[src/rtl/cla_result_accumulator.sv]
// Multi-beat accumulator behind the carry-lookahead adder: sums `count` adder results into an ACC_W register.
// Optional build macro CLA_ACC_SATURATE_EN clamps the total at all-ones on overflow instead of wrapping.
module cla_result_accumulator #(
  parameter int N     = 8,
  parameter int ACC_W = 16,
  parameter int CNT_W = 4
) (
  input  logic             clk,
  input  logic             rst,
  input  logic             start,
  input  logic [CNT_W-1:0] count,
  input  logic             in_valid,
  output logic             in_ready,
  input  logic [N:0]       in_result,
  output logic             out_valid,
  input  logic             out_ready,
  output logic [ACC_W-1:0] out_sum,
  output logic             out_ovf,
  output logic             busy
);

  // Handshakes: a transfer happens on a rising edge where valid and ready are both 1.
  // The ready/valid driven here come from the registered state only, never from the partner's signal.
  typedef enum logic [1:0] {
    ST_IDLE  = 2'd0,
    ST_ACCUM = 2'd1,
    ST_DONE  = 2'd2
  } state_t;

  state_t           state, state_next;
  logic [CNT_W-1:0] remaining, remaining_next;
  logic [ACC_W-1:0] acc, acc_next;
  logic             ovf, ovf_next;
  logic [ACC_W:0]   sum_ext;

  // Bit ACC_W of the widened sum is the carry out of the accumulator.
  assign sum_ext = {1'b0, acc} + {{(ACC_W - N){1'b0}}, in_result};

  always_ff @(posedge clk) begin
    if (rst) begin
      state     <= ST_IDLE;
      remaining <= '0;
      acc       <= '0;
      ovf       <= 1'b0;
    end else begin
      state     <= state_next;
      remaining <= remaining_next;
      acc       <= acc_next;
      ovf       <= ovf_next;
    end
  end

  always_comb begin
    state_next     = state;
    remaining_next = remaining;
    acc_next       = acc;
    ovf_next       = ovf;
    case (state)
      ST_IDLE: begin
        if (start) begin
          remaining_next = count;
          acc_next       = '0;
          ovf_next       = 1'b0;
          state_next     = (count == '0) ? ST_DONE : ST_ACCUM;
        end
      end
      ST_ACCUM: begin
        if (in_valid) begin
          remaining_next = remaining - CNT_W'(1);
          if (sum_ext[ACC_W]) ovf_next = 1'b1;
`ifdef CLA_ACC_SATURATE_EN
          acc_next = (sum_ext[ACC_W] || ovf) ? '1 : sum_ext[ACC_W-1:0];
`else
          acc_next = sum_ext[ACC_W-1:0];
`endif
          if (remaining == CNT_W'(1)) state_next = ST_DONE;
        end
      end
      ST_DONE: begin
        if (out_ready) state_next = ST_IDLE;
      end
      default: state_next = ST_IDLE;
    endcase
  end

  assign in_ready  = (state == ST_ACCUM);
  assign out_valid = (state == ST_DONE);
  assign busy      = (state == ST_ACCUM) || (state == ST_DONE);
  assign out_sum   = acc;
  assign out_ovf   = ovf;

endmodule
[config.mk]
export PLATFORM = ihp-sg13g2
export DESIGN_NAME = cla_result_accumulator
export DESIGN_NICKNAME = d
export VERILOG_FILES = /design/src/rtl/cla_result_accumulator.sv
export SDC_FILE = /design/constraint.sdc
export NUM_CORES = 1
export LEC_CHECK = 0
export ABC_CLOCK_PERIOD_IN_PS = 2800
export BUFFER_PORTS_ARGS = -buffer_cell sg13g2_buf_2
export CAP_MARGIN = 20
export CORE_ASPECT_RATIO = 1.75
export CORE_MARGIN = 20
export CORE_UTILIZATION = 31
export DETAILED_ROUTE_END_ITERATION = 10
export PLACE_DENSITY = 0.61
export SLEW_MARGIN = 20
export SYNTH_ARGS = -nofsm -noshare
export SYNTH_HDL_FRONTEND = slang
export SYNTH_SLANG_ARGS = --single-unit
[constraint.sdc]
create_clock -name clk -period 2.8 [get_ports clk]
set_clock_uncertainty 0.1 [all_clocks]
set_input_delay 0.28 -clock clk [delete_from_list [all_inputs] [get_ports clk]]
set_output_delay 0.28 -clock clk [all_outputs]
set_load 0.05 [all_outputs]
==> results_tabular.tex <==
\begin{tabular}{lr}
\hline
Metric & Value \\
\hline
\multicolumn{2}{l}{\textbf{Worst setup path}} \\
Setup slack of the most critical reg-to-reg path & 1.01 ns \\
Worst R2R Path Depth & 8 \\
Capturing point of the worst reg2reg path & out\_sum[7] \\
Sort of element at the start of the critical path & flop \\
Endpoint of the worst setup timing path & out\_sum[7] \\
CP Capture Type & flop \\
Critical Path RT & 2.77 ns \\
Worst reg2reg path startpoint & state[1] \\
Crit Path Class & flop to flop \\
CP arrival & 1.76 ns \\
Crit-path max FO & 8 \\
Worst setup path startpoint & state[1] \\
\multicolumn{2}{l}{\textbf{Pwr}} \\
Static leakage power & 381 nW \\
PwrDens & 218 nW/um\^{}2 \\
Maximum ir drop on the vdd rail & 1.71 mV \\
\multicolumn{2}{l}{\textbf{GRT}} \\
Global Route Usage Sum & 0.0466 \\
Vias in the first global route & 1,633 \\
Wire length of the first global-routing pass & 10.0 mm \\
Maximum number of pins on one net before global-route repair & 9 \\
Antenna violations before repair & 0 \\
Total congestion overflow after global routing & 0 \\
\multicolumn{2}{l}{\textbf{STA}} \\
Max-slew violation count & 0 \\
Final number of setup-violating endpoints & 0 \\
Setup TNS & 0 ns \\
Maximum frequency from static timing analysis & 0.559 GHz \\
Unrepaired setup endpoints after global routing & false \\
Slew at the pin closest to its max-slew limit & 0.272 ns \\
Slew HR & 0.891 \\
Setup slack after layout & 1.01 ns \\
Pins over their fanout limit & 0 \\
Fin crit share & 0.639 \\
Final hold violations & 0 \\
Final min period & 1.79 ns \\
\multicolumn{2}{l}{\textbf{Clocking}} \\
Register clock-pin slew on the reported worst setup and hold paths & 0.05 ns \\
Clock insertion delay at the later pin of the skew report & 0.19 ns \\
Total clock buffers created by CTS & 5 \\
Clk root buf & sg13g2\_buf\_4 \\
Sinks on the clock net & 23 \\
H-Tree Level Count & 2 \\
Post-CTS sizing & 0 \\
Post-CTS Setup Bufs & 0 \\
Number of buffers inserted by hold repair at cts & 0 \\
Worst-case clock buffer depth & 2 \\
TritonCTS clock tree & built \\
\multicolumn{2}{l}{\textbf{Cells and area}} \\
Inserted Diodes & 0 \\
Area added between synthesis and finish & 17.5\% \\
Top library cells by usage in the layout, fill and taps aside & 37 x sg13g2\_buf\_2, 26 x sg13g2\_o21ai\_1, 25 x sg13g2\_nor2\_1 \\
Final nets & 309 \\
Fraction of final layout cells sized beyond drive strength 1 & 0.169 \\
Commonest non-fill, non-tap cell in the layout & sg13g2\_buf\_2 \\
\multicolumn{2}{l}{\textbf{Route}} \\
Final routed wirelength across all metal layers & 6.33 mm \\
Average routed wire per standard cell & 21.8 um \\
Total number of vias & 1,647 \\
DRC violation count after routing & 0 \\
Vias per cell & 5.68 \\
First-pass DRT Iterations & 4 \\
Violation count after the first detailed-route iteration & 66 \\
Final antenna-violating net count & 0 \\
\multicolumn{2}{l}{\textbf{Yosys}} \\
Number of different library cells in the post-synthesis netlist & 33 \\
Synth Cell Area & 3060 sq um \\
Commonest register cell after synthesis & sg13g2\_dfrbpq\_1 \\
Syn. warnings & 1 \\
Count of mapped cells out of synthesis & 227 \\
Mean Syn Cell Area & 13.5 sq um \\
Sequential area share after synthesis & 0.369 \\
Flip-flop and latch count after synthesis & 23 \\
\multicolumn{2}{l}{\textbf{Floorplanning}} \\
Placeable Area & 9620 sq um \\
DIE AREA & 19,700 sq um \\
Row cnt & 34 \\
Vertical extent of the die & 171 um \\
Num ports & 38 \\
Starting density of the core & 0.317 \\
Horiz. Die Dim & 115 um \\
Tap cells & 0 \\
\multicolumn{2}{l}{\textbf{Place}} \\
HPWL reported at the end of detailed placement & 5.12 mm \\
Final weighted congestion of routability-driven global placement & 0.494 \\
Number of buffers inserted by port buffering & 37 \\
Worst slack at placement & 0.992 ns \\
\multicolumn{2}{l}{\textbf{Hold path}} \\
Worst Hold Class & input port to flop \\
\multicolumn{2}{l}{\textbf{Outcome}} \\
Result of the run & finished, final reports clean \\
\multicolumn{2}{l}{\textbf{Job}} \\
Number of maximum-capacitance constraint violations & 0 \\
\hline
\end{tabular}
-- kinds of logic (layout without fill, tap and decap cells) --
logic type,Yosys count,in the layout,share of synthesized area
buffers and inverters,27,68,0.0630
other,1,23,0.00238
multiplexers,4,4,0.0238
AND/OR/NAND/NOR,97,97,0.285
flip-flops,23,23,0.369
AO/OA/AOI/OAI,67,67,0.219
XOR/XNOR,8,8,0.0380
-- area by class of cell --
class                      count  area [sq um]
clock buffer                   5          72.6
clock inverter                 1          5.44
fill                         673          6030
inverter                      15          81.6
multi-input combinational    176          1730
sequential                    23          1130
tie                           23           167
timing repair buffer          47           408
-- registers in the layout, summed over array words and instances, names as in the netlist --
name / count
out_ovf: 1
out_sum: 16
remaining: 4
state: 2
-- routing by layer --
layer | share of wire | up-vias | global-route usage | wire (um)
Metal3 | 0.39 | 19 | 0.0639 | 2470
Metal5 | 0 | - | 0 | 0
Metal1 | - | 917 | - | -
Metal4 | 0.013 | 0 | 0 | 82
Metal2 | 0.60 | 711 | 0.129 | 3770
-- how the worst min path moves through the flow --
| stage | start | cells past startpoint | to | slack, ns |
|---|---|---|---|---|
| after global routing | rst | 2 | out_sum[14] | 0.17 |
| after detailed placement | out_ovf | 2 | out_ovf | 0.18 |
| after floorplan | remaining[2] | 2 | remaining[2] | 0.19 |
| final | rst | 2 | out_sum[14] | 0.17 |
| after CTS | rst | 2 | out_sum[14] | 0.17 |
| after global placement | out_ovf | 2 | out_ovf | 0.18 |
-- where the power goes --
| group | switching (W) | internal (W) |
|---|---|---|
| sequential | 0.0000143 | 0.000470 |
| combinational | 0.0000998 | 0.0000538 |
| clock | 0.0000766 | 0.0000671 |
| total | 0.000191 | 0.000591 |
-- cell usage after synthesis (3+ instances only) --
cell / number / area share
sg13g2_nand4_1: 3 / 0.011
sg13g2_o21ai_1: 26 / 0.077
sg13g2_buf_2: 5 / 0.015
sg13g2_nor2b_1: 5 / 0.015
sg13g2_nand2_2: 3 / 0.011
sg13g2_inv_1: 15 / 0.027
sg13g2_a21oi_1: 21 / 0.062
sg13g2_a21o_1: 4 / 0.017
sg13g2_a22oi_1: 11 / 0.039
sg13g2_nand3_1: 5 / 0.015
sg13g2_nand2_1: 22 / 0.052
sg13g2_nor3_1: 6 / 0.018
sg13g2_xnor2_1: 6 / 0.029
sg13g2_buf_1: 5 / 0.012
sg13g2_mux2_1: 4 / 0.024
sg13g2_nor4_1: 5 / 0.018
sg13g2_a221oi_1: 5 / 0.024
sg13g2_nand2b_1: 8 / 0.024
sg13g2_nor2_1: 25 / 0.059
sg13g2_dfrbpq_1: 23 / 0.37
-- stage by stage --
step | std cells | area, sq um | util | power [W] | hold slack (ns)
floorplan | 249 | 3220 | - | 0.000600 | 0.193
global route | 290 | 3590 | 0.373 | 0.000820 | 0.169
CTS | 290 | 3590 | 0.373 | 0.000790 | 0.168
finish | 290 | 3590 | 0.373 | 0.000782 | 0.173
detailed placement | 284 | 3510 | 0.365 | 0.000644 | 0.181
global placement | 284 | 3510 | 0.365 | 0.000642 | 0.179
-- worst max-delay path, cell delays in order, from the launching register on --
cell and delay [ns]:
sg13g2_dfrbpq_1 0.23, sg13g2_nand2b_1 0.24, sg13g2_inv_1 0.21, sg13g2_nand2_1 0.18, sg13g2_nor2_1 0.25, sg13g2_and2_1 0.17, sg13g2_nand3_1 0.09, sg13g2_and4_1 0.11
sg13g2_a22oi_1 0.07
Power figures use the tool's default switching activity.
